===== config.mk =====
export PLATFORM = ihp-sg13g2
export DESIGN_NAME = cry_rgb_expand
export DESIGN_NICKNAME = d
export VERILOG_FILES = /design/src/rtl/cry_rgb_expand.sv
export SDC_FILE = /design/constraint.sdc
export NUM_CORES = 1
export LEC_CHECK = 0
export BUFFER_PORTS_ARGS = -buffer_cell sg13g2_buf_2
export CAP_MARGIN = 20
export CELL_PAD_IN_SITES_DETAIL_PLACEMENT = 1
export CELL_PAD_IN_SITES_GLOBAL_PLACEMENT = 2
export CORE_UTILIZATION = 39
export DETAILED_ROUTE_END_ITERATION = 8
export PLACE_DENSITY = 0.81
export SYNTH_ARGS = -nofsm -noshare
export SYNTH_HDL_FRONTEND = slang
export SYNTH_SLANG_ARGS = --single-unit

===== constraint.sdc =====
create_clock -name sys_clk -period 4.5 [get_ports sys_clk]
set_input_delay 0.45 -clock sys_clk [delete_from_list [all_inputs] [get_ports sys_clk]]
set_output_delay 0.45 -clock sys_clk [all_outputs]
set_load 0.02 [all_outputs]

===== src/rtl/cry_rgb_expand.sv =====
// cry_rgb_expand: CRY-to-RGB pixel stage around the shared colour lookup ROMs.
// S1 waits for the ROM read and holds the intensity byte; S2 scales each ROM
// channel by that intensity and holds the RGB result for the video output.
module cry_rgb_expand (
  input  logic        sys_clk,
  input  logic        resetl,
  input  logic [15:0] pix_in,
  input  logic        pix_valid,
  output logic        pix_ready,
  output logic [7:0]  rom_addr,
  input  logic [7:0]  rom_r,
  input  logic [7:0]  rom_g,
  input  logic [7:0]  rom_b,
  output logic [23:0] rgb_out,
  output logic        rgb_valid,
  input  logic        rgb_ready
);

  // Round-to-nearest of c*y/255 using only a multiply, adds and shifts.
  // Sums stay below 2^16 (255*255 + 128 + 254), so 16 bits are enough.
  function automatic logic [7:0] scale_chan(input logic [7:0] c, input logic [7:0] y);
    logic [15:0] p;
    logic [15:0] s;
    p = ({8'd0, c} * {8'd0, y}) + 16'd128;
    s = p + {8'd0, p[15:8]};
    return 8'(s >> 8);
  endfunction

  logic        s1_v_q, s1_v_d;
  logic        s2_v_q, s2_v_d;
  logic [7:0]  y1_q, y1_d;
  logic [7:0]  addr_hold_q, addr_hold_d;
  logic [23:0] rgb_q, rgb_d;

  logic        accept_s;
  logic        s2_adv_s;
  logic        s1_adv_s;
  logic        pix_ready_s;

  // Handshake decode: a slot frees up when its contents move on this cycle.
  always_comb begin
    s2_adv_s    = ~s2_v_q | rgb_ready;
    s1_adv_s    = s1_v_q & s2_adv_s;
    pix_ready_s = ~s1_v_q | s2_adv_s;
    accept_s    = pix_valid & pix_ready_s;
  end

  // ROM address: the new colour on accept, otherwise the held one so the
  // ROM keeps returning data for the pixel sitting in S1 during a stall.
  always_comb begin
    if (accept_s) begin
      rom_addr = pix_in[15:8];
    end else begin
      rom_addr = addr_hold_q;
    end
  end

  // Next-state for both pipeline stages.
  always_comb begin
    s1_v_d      = s1_v_q;
    y1_d        = y1_q;
    addr_hold_d = addr_hold_q;
    s2_v_d      = s2_v_q;
    rgb_d       = rgb_q;

    if (accept_s) begin
      s1_v_d      = 1'b1;
      y1_d        = pix_in[7:0];
      addr_hold_d = pix_in[15:8];
    end else if (s1_adv_s) begin
      s1_v_d = 1'b0;
    end else begin
      s1_v_d = s1_v_q;
    end

    if (s1_adv_s) begin
      s2_v_d = 1'b1;
      rgb_d  = {scale_chan(rom_r, y1_q), scale_chan(rom_g, y1_q), scale_chan(rom_b, y1_q)};
    end else if (rgb_ready) begin
      s2_v_d = 1'b0;
    end else begin
      s2_v_d = s2_v_q;
    end
  end

  // Pipeline state registers with synchronous active-low reset.
  always_ff @(posedge sys_clk) begin
    if (!resetl) begin
      s1_v_q      <= 1'b0;
      s2_v_q      <= 1'b0;
      y1_q        <= 8'd0;
      addr_hold_q <= 8'd0;
      rgb_q       <= 24'd0;
    end else begin
      s1_v_q      <= s1_v_d;
      s2_v_q      <= s2_v_d;
      y1_q        <= y1_d;
      addr_hold_q <= addr_hold_d;
      rgb_q       <= rgb_d;
    end
  end

  assign pix_ready = pix_ready_s;
  assign rgb_valid = s2_v_q;
  assign rgb_out   = rgb_q;

endmodule

Word-level counts from Yosys, hierarchy flattened
Cells that the tools add are included.
{"block": "word_totals", "wordCells": 27, "latch_bits": 0, "inputBits": 44, "out_inout_bits": 34, "ff_bits": 42, "mem_bits_rw": 0, "mem_bits_ro": 0, "n_memories": 0}
{"block": "op_classes", "n_mux": 5, "reduce_logical": 2, "shifts": 0, "div": 0, "multipliers": 3, "bitwise": 6, "n_addsub": 6, "n_eq_ne": 0, "order_cmp": 0}
{"op": "16-bit by 8-bit adder with 16-bit output", "count": 3}
{"op": "16-bit by 8-bit adder with 16-bit output, second input constant", "count": 3}
{"op": "8-bit by 8-bit multiplier with 16-bit output", "count": 3}
{"op": "8-bit two-way mux", "count": 1}
{"op": "1-bit two-way mux", "count": 4}
{"op": "2-bit nonzero test", "count": 2}
{"op": "1-bit AND", "count": 2}
{"op": "1-bit inverter", "count": 2}
{"op": "1-bit OR", "count": 2}

Depth between registers and ports, before layout
Gate-level depths: netlist of the first run.
{"block": "depth", "ltp_word": 5, "mapped_depth": 33, "depth_no_buf": 22}

Least setup slack after synthesis of the first run
No wires, ideal clock.
{"block": "synth_timing", "path_type": "input port to flip-flop", "start": "input port rom_g[5]", "end": "register rgb_q[14] (netlist: rgb_out[14])", "slack_ns": 0.760, "setup_ns": 0.124, "path_buffers": 6, "t_arrival_ns": 3.615, "required_time_ns": 4.376, "path_stages": 28, "cell_sequence": "buf_4 > nand2_1 > xnor2_1 > mux2_1 > o21ai_1 > buf_2 > a221oi_1 > or2_1 > o21ai_1 > a21oi_1 > nor4_2 > nor4_1 > nor4_2 > and2_1 > buf_8 > xnor2_1 > buf_4 > a221oi_1 > a21oi_1 > o21ai_1 > a21o_1 > a22oi_1 > o21ai_1 > buf_4 > buf_16 > and3_1 > o21ai_1 > a21oi_2"}
{"block": "synth_between", "elab_chain_cells": 3}
{"item": "from (decl)", "line_no": "12", "text": "input logic [7:0] rom_g,"}
{"item": "8-bit by 8-bit multiplier with 16-bit output", "line_no": "24", "text": "p = ({8'd0, c} * {8'd0, y}) + 16'd128;"}
{"item": "16-bit by 8-bit adder with 16-bit output", "line_no": "24"}
{"item": "16-bit by 8-bit adder with 16-bit output", "line_no": "25", "text": "s = p + {8'd0, p[15:8]};"}
{"item": "to (signal assigned)", "line_no": "99", "text": "rgb_q <= rgb_d;"}
{"item": "to (decl)", "line_no": "33", "text": "logic [23:0] rgb_q, rgb_d;"}
Every way passes these cells.
A chain may end at the register's enable or synchronous reset.

Worst setup path after layout of the first run
{"block": "layout_timing", "start": "register y1_q[4]", "end": "register rgb_q[17] (netlist: rgb_out[17])"}
{"block": "layout_between", "elab_chain_cells": 3}
{"item": "from (decl)", "line_no": "31", "text": "logic [7:0] y1_q, y1_d;"}
{"item": "from (signal assigned)", "line_no": "97", "text": "y1_q <= y1_d;"}
{"item": "8-bit by 8-bit multiplier with 16-bit output", "line_no": "24"}
{"item": "16-bit by 8-bit adder with 16-bit output", "line_no": "24"}
{"item": "16-bit by 8-bit adder with 16-bit output", "line_no": "25"}
Every way passes these cells.

==> results_tabular.tex, run 1 <==
\begin{tabular}{lr}
\hline
Metric & Value \\
\hline
\multicolumn{2}{l}{\textbf{Yosys}} \\
Count of mapped cells out of synthesis & between 1,500 and 2,000 \\
Cell area after synthesis & about 0.021 mm2 \\
Sequential cell area fraction in the yosys report & under 10\% \\
Post-synthesis average cell area & 11.0 um2 \\
Main synth FF type & sg13g2\_dfrbpq\_1 \\
Count of distinct cell types in the synthesized netlist & 38 \\
Yosys Warn Count & 1 \\
Count of state elements after synthesis & 42 \\
\multicolumn{2}{l}{\textbf{Final layout}} \\
Final core utilization & 40.3\% \\
Ant. Diodes & 0 \\
Leading cell types in the layout, fill and taps excluded & sg13g2\_nand2\_1, sg13g2\_o21ai\_1, sg13g2\_xnor2\_1 \\
Share of post-route cells with drive strength above 1 & 6.44\% \\
Non-filler cells in the finished layout & roughly 2,000 \\
Filler Cells Inserted & 4,330 \\
Post-synthesis to final-layout area growth & 1.28\% \\
Most frequent standard cell in the layout excluding fill and tap cells & sg13g2\_nand2\_1 \\
Net count reported at finish & approximately 2,100 \\
\multicolumn{2}{l}{\textbf{Pwr}} \\
Internal power component & between 1 and 1.5 mW \\
P\_leak & between 1500 and 2000 nW \\
Power, Total & $\sim$2.0 mW \\
Share of total power in the clock network & 14.3\% \\
PD cells & 89.8 mW/mm2 \\
Peak supply drop & between 0.004 and 0.005 V \\
Power dissipated by switching net loads & 827 uW \\
Proportion of power drawn by combinational gates & between 50 and 60\% \\
Sequential share of power & between 20\% and 30\% \\
Switching fraction of total power & a little over two fifths \\
\multicolumn{2}{l}{\textbf{Drt}} \\
Number of detailed-route iterations in the first pass & 5 \\
Metal3 layer wire length in the routed design & between 20,000 and 25,000 um \\
Vias/cell & about 6.2 \\
Metal2 routed wirelength after detailed routing & around 28,000 um \\
Count of antenna-violating nets left after detailed routing & 0 \\
Via Count & roughly 13,000 \\
Final WL & between 50,000 and 60,000 um \\
Initial drt markers & about 560 \\
Remaining routing DRC violations & 0 \\
Top layer reached by signal wires & Metal4 \\
Metal4 wirelength from detailed routing & about 1400 um \\
Drt wl/cell & approximately 26 um \\
\multicolumn{2}{l}{\textbf{Timing}} \\
Top achievable clock speed & 239 MHz \\
Final count of hold timing violations & 0 \\
Worst-case setup margin in the final layout & approximately 0.31 ns \\
Final min period & roughly 4.2 ns \\
Setup Viol. Count Final & 0 \\
Max-fanout violation count & 0 \\
Slew Limit Headroom & between 80\% and 90\% \\
Transition at the pin with the smallest max-transition slack & about 0.37 ns \\
Worst clock skew on the final layout & 0.00656 ns \\
Post-route clock period utilization & 93.2\% \\
Max-slew violations & 0 \\
\multicolumn{2}{l}{\textbf{Place}} \\
IO buf count & between 70 and 80 \\
Post-Place Setup Slack & 0.00924 ns \\
Post-detailed-placement half-perimeter wirelength & 44,600 um \\
Placed Cells & about 2,000 \\
RePlAce Congestion & around 0.46 \\
\multicolumn{2}{l}{\textbf{Die}} \\
Floorplan die width & 270 um \\
Row count & 61 \\
Initial cell density of the core & around two fifths \\
Number of ports placed on the die boundary & 78 \\
TAP cells & 0 \\
Die extent in y & 270 um \\
Floorplan core area & between 0.05 and 0.06 mm2 \\
Die area & 0.0727 mm2 \\
\multicolumn{2}{l}{\textbf{Run}} \\
Number of maximum-capacitance constraint violations & 0 \\
\multicolumn{2}{l}{\textbf{Global route}} \\
Global-route wire length before repair & 83,600 um \\
Antenna violations before repair & 0 \\
Vias in the first global route & roughly 13,000 \\
Total grt overflow & 0 \\
Pin count of the biggest net entering global routing & 9 \\
GRT Total Usage & a little under a tenth \\
\multicolumn{2}{l}{\textbf{CTS}} \\
H-tree levels & 3 \\
Clock tree from TritonCTS & done \\
CTS Buf Count & 9 \\
Number of buffers on the longest clock path & 2 \\
Clock-pin slew on the worst setup and hold paths & approximately 0.04 ns \\
Clock insertion delay at the later pin of the skew report & $\sim$0.18 ns \\
Clock sink count & 42 \\
Root buf cell & sg13g2\_buf\_8 \\
\multicolumn{2}{l}{\textbf{Setup path}} \\
Signal arrival time at the worst endpoint & around 4.2 ns \\
Kind of end point of the critical path & register \\
Critical path data required time & about 4.6 ns \\
Startpoint Class & register \\
Critical path class & register to register \\
Largest fanout of any net on the critical path & 8 \\
\multicolumn{2}{l}{\textbf{Min path}} \\
Worst hold-check path type & register to register \\
\multicolumn{2}{l}{\textbf{Outcome}} \\
Run status & finished clean \\
\hline
\end{tabular}
==> power groups by stage <==
stage / clock, mW / combinational [mW] / sequential (mW)
3_3_place_gp: 0 / 1.06 / 0.553
6_report: 0.280 / 1.13 / 0.549
3_5_place_dp: 0 / 1.09 / 0.554
5_1_grt: 0.307 / 1.25 / 0.551
4_1_cts: 0.291 / 1.09 / 0.549
2_1_floorplan: 0 / 0.901 / 0.555
==> worst paths after layout <==
| kind | to | from | cells past startpoint | slack (ns) |
|---|---|---|---|---|
| worst min-delay path | rgb_out[2] | rgb_out[2] | 2 | 0.29 |
| worst max-delay path | rgb_out[17] | y1_q[4] | 25 | 0.31 |
| worst min register to register | rgb_out[2] | rgb_out[2] | 2 | 0.29 |
| worst max register to register | rgb_out[17] | y1_q[4] | 25 | 0.31 |
==> area by class of cell <==
| type | instances | area (um2) | share of cell area [%] |
|---|---|---|---|
| Multi-Input combinational cell | 1641 | 16800 | 77.3 |
| Inverter | 55 | 301 | 1.38 |
| Timing Repair Buffer | 254 | 2020 | 9.26 |
| Clock buffer | 9 | 212 | 0.976 |
| Tie cell | 42 | 305 | 1.40 |
| Sequential cell | 42 | 2060 | 9.48 |
| Clock inverter | 6 | 32.7 | 0.150 |
==> Yosys cell counts (38+ instances only) <==
cell type | number | share of area (%)
sg13g2_nand2_1 | 324 | 11
sg13g2_o21ai_1 | 184 | 7.8
sg13g2_xnor2_1 | 178 | 12
sg13g2_a21oi_1 | 126 | 5.3
sg13g2_buf_1 | 120 | 4.1
sg13g2_nor2_1 | 103 | 3.5
sg13g2_and2_1 | 87 | 3.7
sg13g2_xor2_1 | 82 | 5.5
sg13g2_nand3_1 | 58 | 2.4
sg13g2_a22oi_1 | 57 | 2.9
sg13g2_nand2b_1 | 56 | 2.4
sg13g2_inv_1 | 54 | 1.4
sg13g2_or2_1 | 52 | 2.2
sg13g2_buf_2 | 43 | 1.8
sg13g2_dfrbpq_1 | 42 | 9.6
sg13g2_nor2b_1 | 40 | 1.7
sg13g2_mux2_1 | 39 | 3.3
sg13g2_nand4_1 | 38 | 1.9
==> flip-flops by register name (all words and copies together), names as in the netlist <==
name         flops
rgb_out         24
addr_hold_q      8
y1_q             8
rgb_valid        1
s1_v_q           1
==> per-layer routing <==
metal   GRT usage, %  vias to the layer above
Metal4        0.0118                        0
Metal2          23.4                     5809
Metal3          14.9                      226
Metal1             -                     6710
Metal5             0                        -
==> timing repair <==
item | in CTS | in global routing
hold buffers | 0 | 0
gates resized for setup | 0 | 11
setup buffers | 2 | 32
setup endpoints to repair | 1 | 23
pin swaps | 1 | 20
==> worst max-delay path, cell delays in order, from the launching register on <==
cell and delay, ns:
sg13g2_dfrbpq_1 0.27, sg13g2_buf_1 0.19, sg13g2_buf_1 0.22, sg13g2_nand2_2 0.14, sg13g2_xnor2_1 0.14, sg13g2_a21o_1 0.13, sg13g2_nor4_1 0.31, sg13g2_xor2_1 0.19
sg13g2_xnor2_1 0.24, sg13g2_a21oi_1 0.08, sg13g2_nor2_1 0.31, sg13g2_xor2_1 0.23, sg13g2_xnor2_1 0.16, sg13g2_a21oi_1 0.10, sg13g2_o21ai_1 0.14, sg13g2_a221oi_1 0.09
sg13g2_or2_1 0.17, sg13g2_a21oi_1 0.10, sg13g2_o21ai_1 0.08, sg13g2_a221oi_1 0.15, sg13g2_buf_2 0.14, sg13g2_buf_1 0.09, sg13g2_nand3_1 0.11, sg13g2_xnor2_1 0.10
sg13g2_nand2_1 0.07, sg13g2_a21oi_1 0.09
==> stage by stage <==
step | instance area (um2) | hold slack (ns) | TNS, ns
CTS | 21500 | 0.294 | 0
global route | 21800 | 0.316 | -0.0142
global placement | 21200 | 0.282 | 0
finish | 21800 | 0.290 | 0
floorplan | 21800 | 0.323 | 0
detailed placement | 21200 | 0.285 | 0
==> logic make-up after synthesis <==
kind of cell | count (synthesis) | share of synthesized area (%)
XOR/XNOR | 260 | 17.6
buffers and inverters | 270 | 12.2
AND/OR/NAND/NOR | 901 | 36.6
AO/OA/AOI/OAI | 441 | 20.7
multiplexers | 39 | 3.29
flip-flops | 42 | 9.58
other | 1 | 0.0338
Power figures use the tool's default switching activity.
==> inputs of run 2 (changes only) <==
CORE_UTILIZATION = 35   (was 39)
PLACE_DENSITY = 0.76   (was 0.81)
clock period = 3.4 ns   (was 4.5 ns; I/O delays follow)
==> run 2 against run 1 <==
- the run now ends with negative setup slack unresolved
- setup slack got worse by 0.65 ns
- highest routed layer is now Metal5
- clock-buffer cell count unchanged
- critical endpoint is now rgb_out[11]
- sequential share of layout area is 2.2 points lower
- via count grew 23%
- first-iteration DRC count grew 24%
- register-to-register slack lost 0.65 ns
- clock skew barely moved
- final area grew 31%
- core utilization rose by 6.5 points
- largest cell class unchanged
- critical path depth is 6 higher
- non-clock buffer count increased by 714
==> results_tabular.tex, run 2 (synthesized netlist as in run 1, its figures left out) <==
\begin{tabular}{lr}
\hline
Metric & Value \\
\hline
\multicolumn{2}{l}{\textbf{Setup path}} \\
Signal arrival time at the worst endpoint & about 3.8 ns \\
Slowest cell on the critical path & sg13g2\_a221oi\_1 \\
Critical Path Max Stage Delay & approximately 0.19 ns \\
Largest fanout of any net on the critical path & 8 \\
Critical path data required time & approximately 3.5 ns \\
Critical path class & primary input to register \\
Startpoint Class & primary input \\
Gate family responsible for the most delay along the worst path & buffers and inverters \\
Number of buffers and inverters on the critical path & 11 \\
Kind of end point of the critical path & register \\
\multicolumn{2}{l}{\textbf{Final layout}} \\
Leading cell types in the layout, fill and taps excluded & sg13g2\_buf\_1, sg13g2\_nand2\_1, sg13g2\_o21ai\_1 \\
Filler Cells Inserted & between 4,000 and 5,000 \\
Share of post-route cells with drive strength above 1 & a little over an eighth \\
Final core utilization & a little under half \\
Most frequent standard cell in the layout excluding fill and tap cells & sg13g2\_buf\_1 \\
Post-synthesis to final-layout area growth & 32.3\% \\
Number of flip-flops under the largest register name & 24 \\
Net count reported at finish & roughly 2,800 \\
Ant. Diodes & 0 \\
Non-filler cells in the finished layout & around 2,800 \\
\multicolumn{2}{l}{\textbf{Global route}} \\
Global-route wire length before repair & 101,000 um \\
Antenna violations before repair & 0 \\
Vias in the first global route & 15,900 \\
Pin count of the biggest net entering global routing & 9 \\
Total grt overflow & 0 \\
GRT Total Usage & between 10 and 15\% \\
\multicolumn{2}{l}{\textbf{Drt}} \\
Metal3 layer wire length in the routed design & between 20,000 and 30,000 um \\
Vias/cell & approximately 5.7 \\
Final WL & about 64,000 um \\
Remaining routing DRC violations & 0 \\
Count of antenna-violating nets left after detailed routing & 0 \\
Initial drt markers & around 700 \\
Metal4 wirelength from detailed routing & 2670 um \\
Number of detailed-route iterations in the first pass & 5 \\
Via Count & $\sim$16,000 \\
Drt wl/cell & 23.3 um \\
Metal2 routed wirelength after detailed routing & 36,100 um \\
\multicolumn{2}{l}{\textbf{Pwr}} \\
Peak supply drop & about 0.002 V \\
PD cells & 109 mW/mm2 \\
P\_leak & 1840 nW \\
Power, Total & around 3.1 mW \\
\multicolumn{2}{l}{\textbf{Timing}} \\
Top achievable clock speed & approximately 270 MHz \\
Worst clock skew on the final layout & roughly 0.0065 ns \\
Transition at the pin with the smallest max-transition slack & approximately 0.36 ns \\
Post-route clock period utilization & 110\% \\
Hold slack & 0.296 ns \\
Worst-case setup margin in the final layout & -0.347 ns \\
Setup Viol. Count Final & 24 \\
Max-slew violations & 0 \\
Final count of hold timing violations & 0 \\
Slew Limit Headroom & a little under nine tenths \\
Final min period & about 3.7 ns \\
Max-fanout violation count & 0 \\
Unrepaired setup endpoints after global routing & yes \\
\multicolumn{2}{l}{\textbf{CTS}} \\
H-tree levels & 3 \\
Clock tree from TritonCTS & done \\
CTS Buf Count & 9 \\
Clock insertion delay at the later pin of the skew report & between 0.15 and 0.2 ns \\
Number of buffers on the longest clock path & 2 \\
Clock-pin slew on the worst setup and hold paths & 0.03 ns \\
Root buf cell & sg13g2\_buf\_8 \\
Clock sink count & 42 \\
\multicolumn{2}{l}{\textbf{Outcome}} \\
Run status & finished with violations \\
Failing checks & negative setup slack \\
\multicolumn{2}{l}{\textbf{Place}} \\
Placed Cells & 2,581 \\
IO buf count & 77 \\
RePlAce Congestion & around 0.48 \\
Post-Place Setup Slack & -0.517 ns \\
Post-detailed-placement half-perimeter wirelength & roughly 52,000 um \\
\multicolumn{2}{l}{\textbf{Min path}} \\
Worst hold-check path type & register to register \\
\multicolumn{2}{l}{\textbf{Die}} \\
Initial cell density of the core & a little over a third \\
Die area & roughly 0.08 mm2 \\
Die extent in y & 283 um \\
TAP cells & 0 \\
Floorplan core area & $\sim$0.06 mm2 \\
Floorplan die width & 283 um \\
Number of ports placed on the die boundary & 78 \\
Row count & 65 \\
\multicolumn{2}{l}{\textbf{Run}} \\
Number of maximum-capacitance constraint violations & 0 \\
\hline
\end{tabular}
run 2: per-stage QoR:
step / setup TNS (ns) / instance area (um2)
5_1_grt: -14.47 / 28400
6_report: -7.23 / 28400
4_1_cts: -3.88 / 27900
2_1_floorplan: -1.23 / 21900
3_3_place_gp: -8.07 / 26000
3_5_place_dp: -10.75 / 26000
run 2: worst paths after layout:
check                            startpoint           to  slack (ns)  cells past startpoint
worst max-delay path               rom_g[1]  rgb_out[11]       -0.35                     31
worst min-delay path            rgb_out[12]  rgb_out[12]        0.30                      2
worst max register to register      y1_q[4]  rgb_out[11]       -0.34                     30
worst min register to register  rgb_out[12]  rgb_out[12]        0.30                      2
run 2: area by class of cell:
type | count | area (um2) | area share (%)
repair buffers | 968 | 8260 | 29.1
multi-input cells | 1641 | 17200 | 60.7
flip-flops and latches | 42 | 2070 | 7.28
inverters | 55 | 303 | 1.07
clock inverters | 6 | 32.7 | 0.115
tie cells | 42 | 305 | 1.07
clock buffers | 9 | 212 | 0.747
run 2: what timing repair did:
item	4_1_cts	5_1_grt
gates resized for setup	121	56
endpoints found under the setup margin	24	24
cloned	0	0
hold buffers	0	0
setup buffers	133	49
pin swaps	168	98
run 2: report_power, final:
part / switching [mW] / internal [mW] / total [mW]
Sequential: 0.0128 / 0.711 / 0.723
Clock: 0.174 / 0.201 / 0.376
Combinational: 1.11 / 0.904 / 2.01
run 2: layer usage:
layer / part of all wire (%) / vias to the layer above / GRT usage, %
Metal5: 0.0031 / - / 0
Metal1: - / 8159 / -
Metal4: 4.1 / 2 / 0.140
Metal2: 56 / 7081 / 27.3
Metal3: 40 / 390 / 15.1
run 2: worst register-to-register path: cells and delay by family (launching register included):
kind	cells	stage delay (ns)
AOI/OAI and AO/OA	9	1.08
buffers and inverters	9	1.07
DFF	1	0.22
xor gates and xnor gates	2	0.23
and+or+nand+nor	10	0.98
==> inputs of run 3 (changes only) <==
CAP_MARGIN = 10   (was 20)
CELL_PAD_IN_SITES_DETAIL_PLACEMENT = 0   (was 1)
CELL_PAD_IN_SITES_GLOBAL_PLACEMENT = 1   (was 2)
CORE_UTILIZATION = 49   (was 35)
PLACE_DENSITY = 0.81   (was 0.76)
clock period = 4.2 ns   (was 3.4 ns; I/O delays follow)
==> run 3 against run 2 <==
- clock-buffer cell count did not move
- register-to-register slack improved by 0.63 ns
- sequential power fell by 19%
- die area fell by 25%
- critical path depth fell by 4
- setup slack improved by 0.64 ns
- the flow now finishes without violations
- sequential share of layout area rose by 2.1 points
- core utilization rose by 4.2 points
- critical path type is now register to register
- non-clock buffer count fell by 677
- routed wire length fell by 26%
- combinational power fell by 39%
==> results_tabular.tex, run 3 (synthesized netlist as in run 1, its figures left out) <==
\begin{tabular}{lr}
\hline
Metric & Value \\
\hline
\multicolumn{2}{l}{\textbf{Timing}} \\
Hold slack & between 0.2 and 0.3 ns \\
Max-slew violations & 0 \\
Post-route clock period utilization & between 90 and 100\% \\
Setup Viol. Count Final & 0 \\
Max-fanout violation count & 0 \\
Unrepaired setup endpoints after global routing & yes \\
Final min period & approximately 3.9 ns \\
Top achievable clock speed & 256 MHz \\
Final count of hold timing violations & 0 \\
Slew Limit Headroom & 84.0\% \\
Worst clock skew on the final layout & between 0.009 and 0.01 ns \\
Transition at the pin with the smallest max-transition slack & 0.401 ns \\
\multicolumn{2}{l}{\textbf{Drt}} \\
Vias/cell & approximately 6.3 \\
Drt wl/cell & 22.9 um \\
Via Count & $\sim$13,000 \\
Count of antenna-violating nets left after detailed routing & 0 \\
Number of detailed-route iterations in the first pass & 5 \\
Final WL & 47,700 um \\
Initial drt markers & 730 \\
Remaining routing DRC violations & 0 \\
\multicolumn{2}{l}{\textbf{Setup path}} \\
Largest fanout of any net on the critical path & 8 \\
Kind of end point of the critical path & register \\
Critical path class & register to register \\
Startpoint Class & register \\
Signal arrival time at the worst endpoint & 3.96 ns \\
Critical path data required time & between 4 and 5 ns \\
\multicolumn{2}{l}{\textbf{Die}} \\
Floorplan core area & roughly 0.043 mm2 \\
TAP cells & 0 \\
Number of ports placed on the die boundary & 78 \\
Initial cell density of the core & between 40\% and 50\% \\
Row count & 55 \\
Die extent in y & 244 um \\
Floorplan die width & between 200 and 250 um \\
Die area & between 0.05 and 0.06 mm2 \\
\multicolumn{2}{l}{\textbf{Final layout}} \\
Sequential cell area & approximately 0.0021 mm2 \\
Post-synthesis to final-layout area growth & 3.07\% \\
Share of post-route cells with drive strength above 1 & under 10\% \\
Ant. Diodes & 0 \\
Final core utilization & roughly half \\
Leading cell types in the layout, fill and taps excluded & sg13g2\_nand2\_1, sg13g2\_o21ai\_1, sg13g2\_xnor2\_1 \\
Net count reported at finish & around 2,100 \\
Non-filler cells in the finished layout & around 2,100 \\
Filler Cells Inserted & 2,815 \\
Number of flip-flops under the largest register name & 24 \\
Most frequent standard cell in the layout excluding fill and tap cells & sg13g2\_nand2\_1 \\
Area occupied by multi-input gates & roughly 0.017 mm2 \\
\multicolumn{2}{l}{\textbf{Place}} \\
Post-detailed-placement half-perimeter wirelength & roughly 39,000 um \\
RePlAce Congestion & $\sim$0.48 \\
IO buf count & 77 \\
Placed Cells & 2,011 \\
\multicolumn{2}{l}{\textbf{Outcome}} \\
Run status & finished clean \\
\multicolumn{2}{l}{\textbf{CTS}} \\
Clock insertion delay at the later pin of the skew report & $\sim$0.19 ns \\
CTS Buf Count & 9 \\
Clock-pin slew on the worst setup and hold paths & about 0.030 ns \\
Root buf cell & sg13g2\_buf\_8 \\
Clock sink count & 42 \\
Number of buffers on the longest clock path & 2 \\
Clock tree from TritonCTS & done \\
H-tree levels & 3 \\
\multicolumn{2}{l}{\textbf{Pwr}} \\
P\_leak & approximately 1400 nW \\
PD cells & $\sim$95 mW/mm2 \\
Peak supply drop & between 0.007 and 0.008 V \\
\multicolumn{2}{l}{\textbf{Global route}} \\
GRT Total Usage & about a tenth \\
Antenna violations before repair & 0 \\
Pin count of the biggest net entering global routing & 9 \\
Global-route wire length before repair & approximately 74,000 um \\
Vias in the first global route & approximately 12,000 \\
Total grt overflow & 0 \\
\multicolumn{2}{l}{\textbf{Run}} \\
Number of maximum-capacitance constraint violations & 0 \\
\multicolumn{2}{l}{\textbf{Min path}} \\
Worst hold-check path type & register to register \\
\hline
\end{tabular}
## run 3: cell count changes in the layout (fill, tap and decap cells not counted), sizes merged
cell  previous run  this run
buf            977       300
## run 3: worst paths after layout
path / from / end / slack [ns] / depth (start not counted)
max reg2reg: y1_q[2] / rgb_out[21] / 0.29 / 27
min reg2reg: rgb_out[13] / rgb_out[13] / 0.29 / 2
min: rgb_out[13] / rgb_out[13] / 0.29 / 2
max: y1_q[2] / rgb_out[21] / 0.29 / 27
## run 3: metrics by stage
stage | worst slack [ns] | power, mW | setup TNS (ns) | instance area [um2]
6_report | 0.291 | 2.11 | 0 | 22100
5_1_grt | -0.0495 | 2.26 | -0.176 | 22100
4_1_cts | 0.0413 | 2.06 | 0 | 21600
3_5_place_dp | -0.0344 | 1.74 | -0.108 | 21300
3_3_place_gp | 0.0980 | 1.72 | 0 | 21300
2_1_floorplan | 0.490 | 1.56 | 0 | 21800
## run 3: routing by layer
| layer | up-vias | wire (um) | part of all wire, % | global-route usage [%] |
|---|---|---|---|---|
| Metal5 | - | 0 | 0 | 0 |
| Metal4 | 2 | 2230 | 4.7 | 0.124 |
| Metal3 | 365 | 20600 | 43 | 15.9 |
| Metal2 | 5902 | 24800 | 52 | 25.9 |
| Metal1 | 6781 | - | - | - |
## run 3: critical path, stage by stage (launching register included)
cell             delay [ns]
sg13g2_dfrbpq_2        0.24
sg13g2_buf_8           0.11
sg13g2_buf_2           0.12
sg13g2_buf_2           0.15
sg13g2_nand2_1         0.11
sg13g2_xor2_1          0.17
sg13g2_mux2_1          0.20
sg13g2_o21ai_1         0.17
sg13g2_xnor2_1         0.15
sg13g2_xnor2_1         0.18
sg13g2_xnor2_1         0.14
sg13g2_xnor2_1         0.21
sg13g2_buf_1           0.14
sg13g2_xor2_1          0.11
sg13g2_a221oi_1        0.14
sg13g2_o21ai_1         0.13
sg13g2_buf_1           0.10
sg13g2_nor3_2          0.10
sg13g2_a221oi_1        0.06
sg13g2_or2_1           0.17
sg13g2_a21oi_1         0.09
sg13g2_o21ai_1         0.09
sg13g2_a221oi_1        0.14
sg13g2_buf_2           0.15
sg13g2_nand3_1         0.13
sg13g2_xnor2_1         0.11
sg13g2_nand2_1         0.08
sg13g2_a21oi_1         0.08
## run 3: repair_timing
item	CTS	global route
endpoints found under the setup margin	6	23
setup buffers	5	55
gates cloned	0	0
pin swaps	2	49
hold buffers	0	0
resized for setup	0	40
## run 3: report_power, final
| group | internal (mW) | switching (mW) |
|---|---|---|
| sequential | 0.575 | 0.0129 |
| combinational | 0.489 | 0.732 |
| clock | 0.162 | 0.136 |
## run 3: layout make-up
type / count / share of cell area, %
inverter: 55 / 1.36
clock buffer: 9 / 0.959
sequential: 42 / 9.34
timing repair buffer: 291 / 10.6
tie: 42 / 1.38
multi-input combinational: 1641 / 76.2
clock inverter: 6 / 0.147
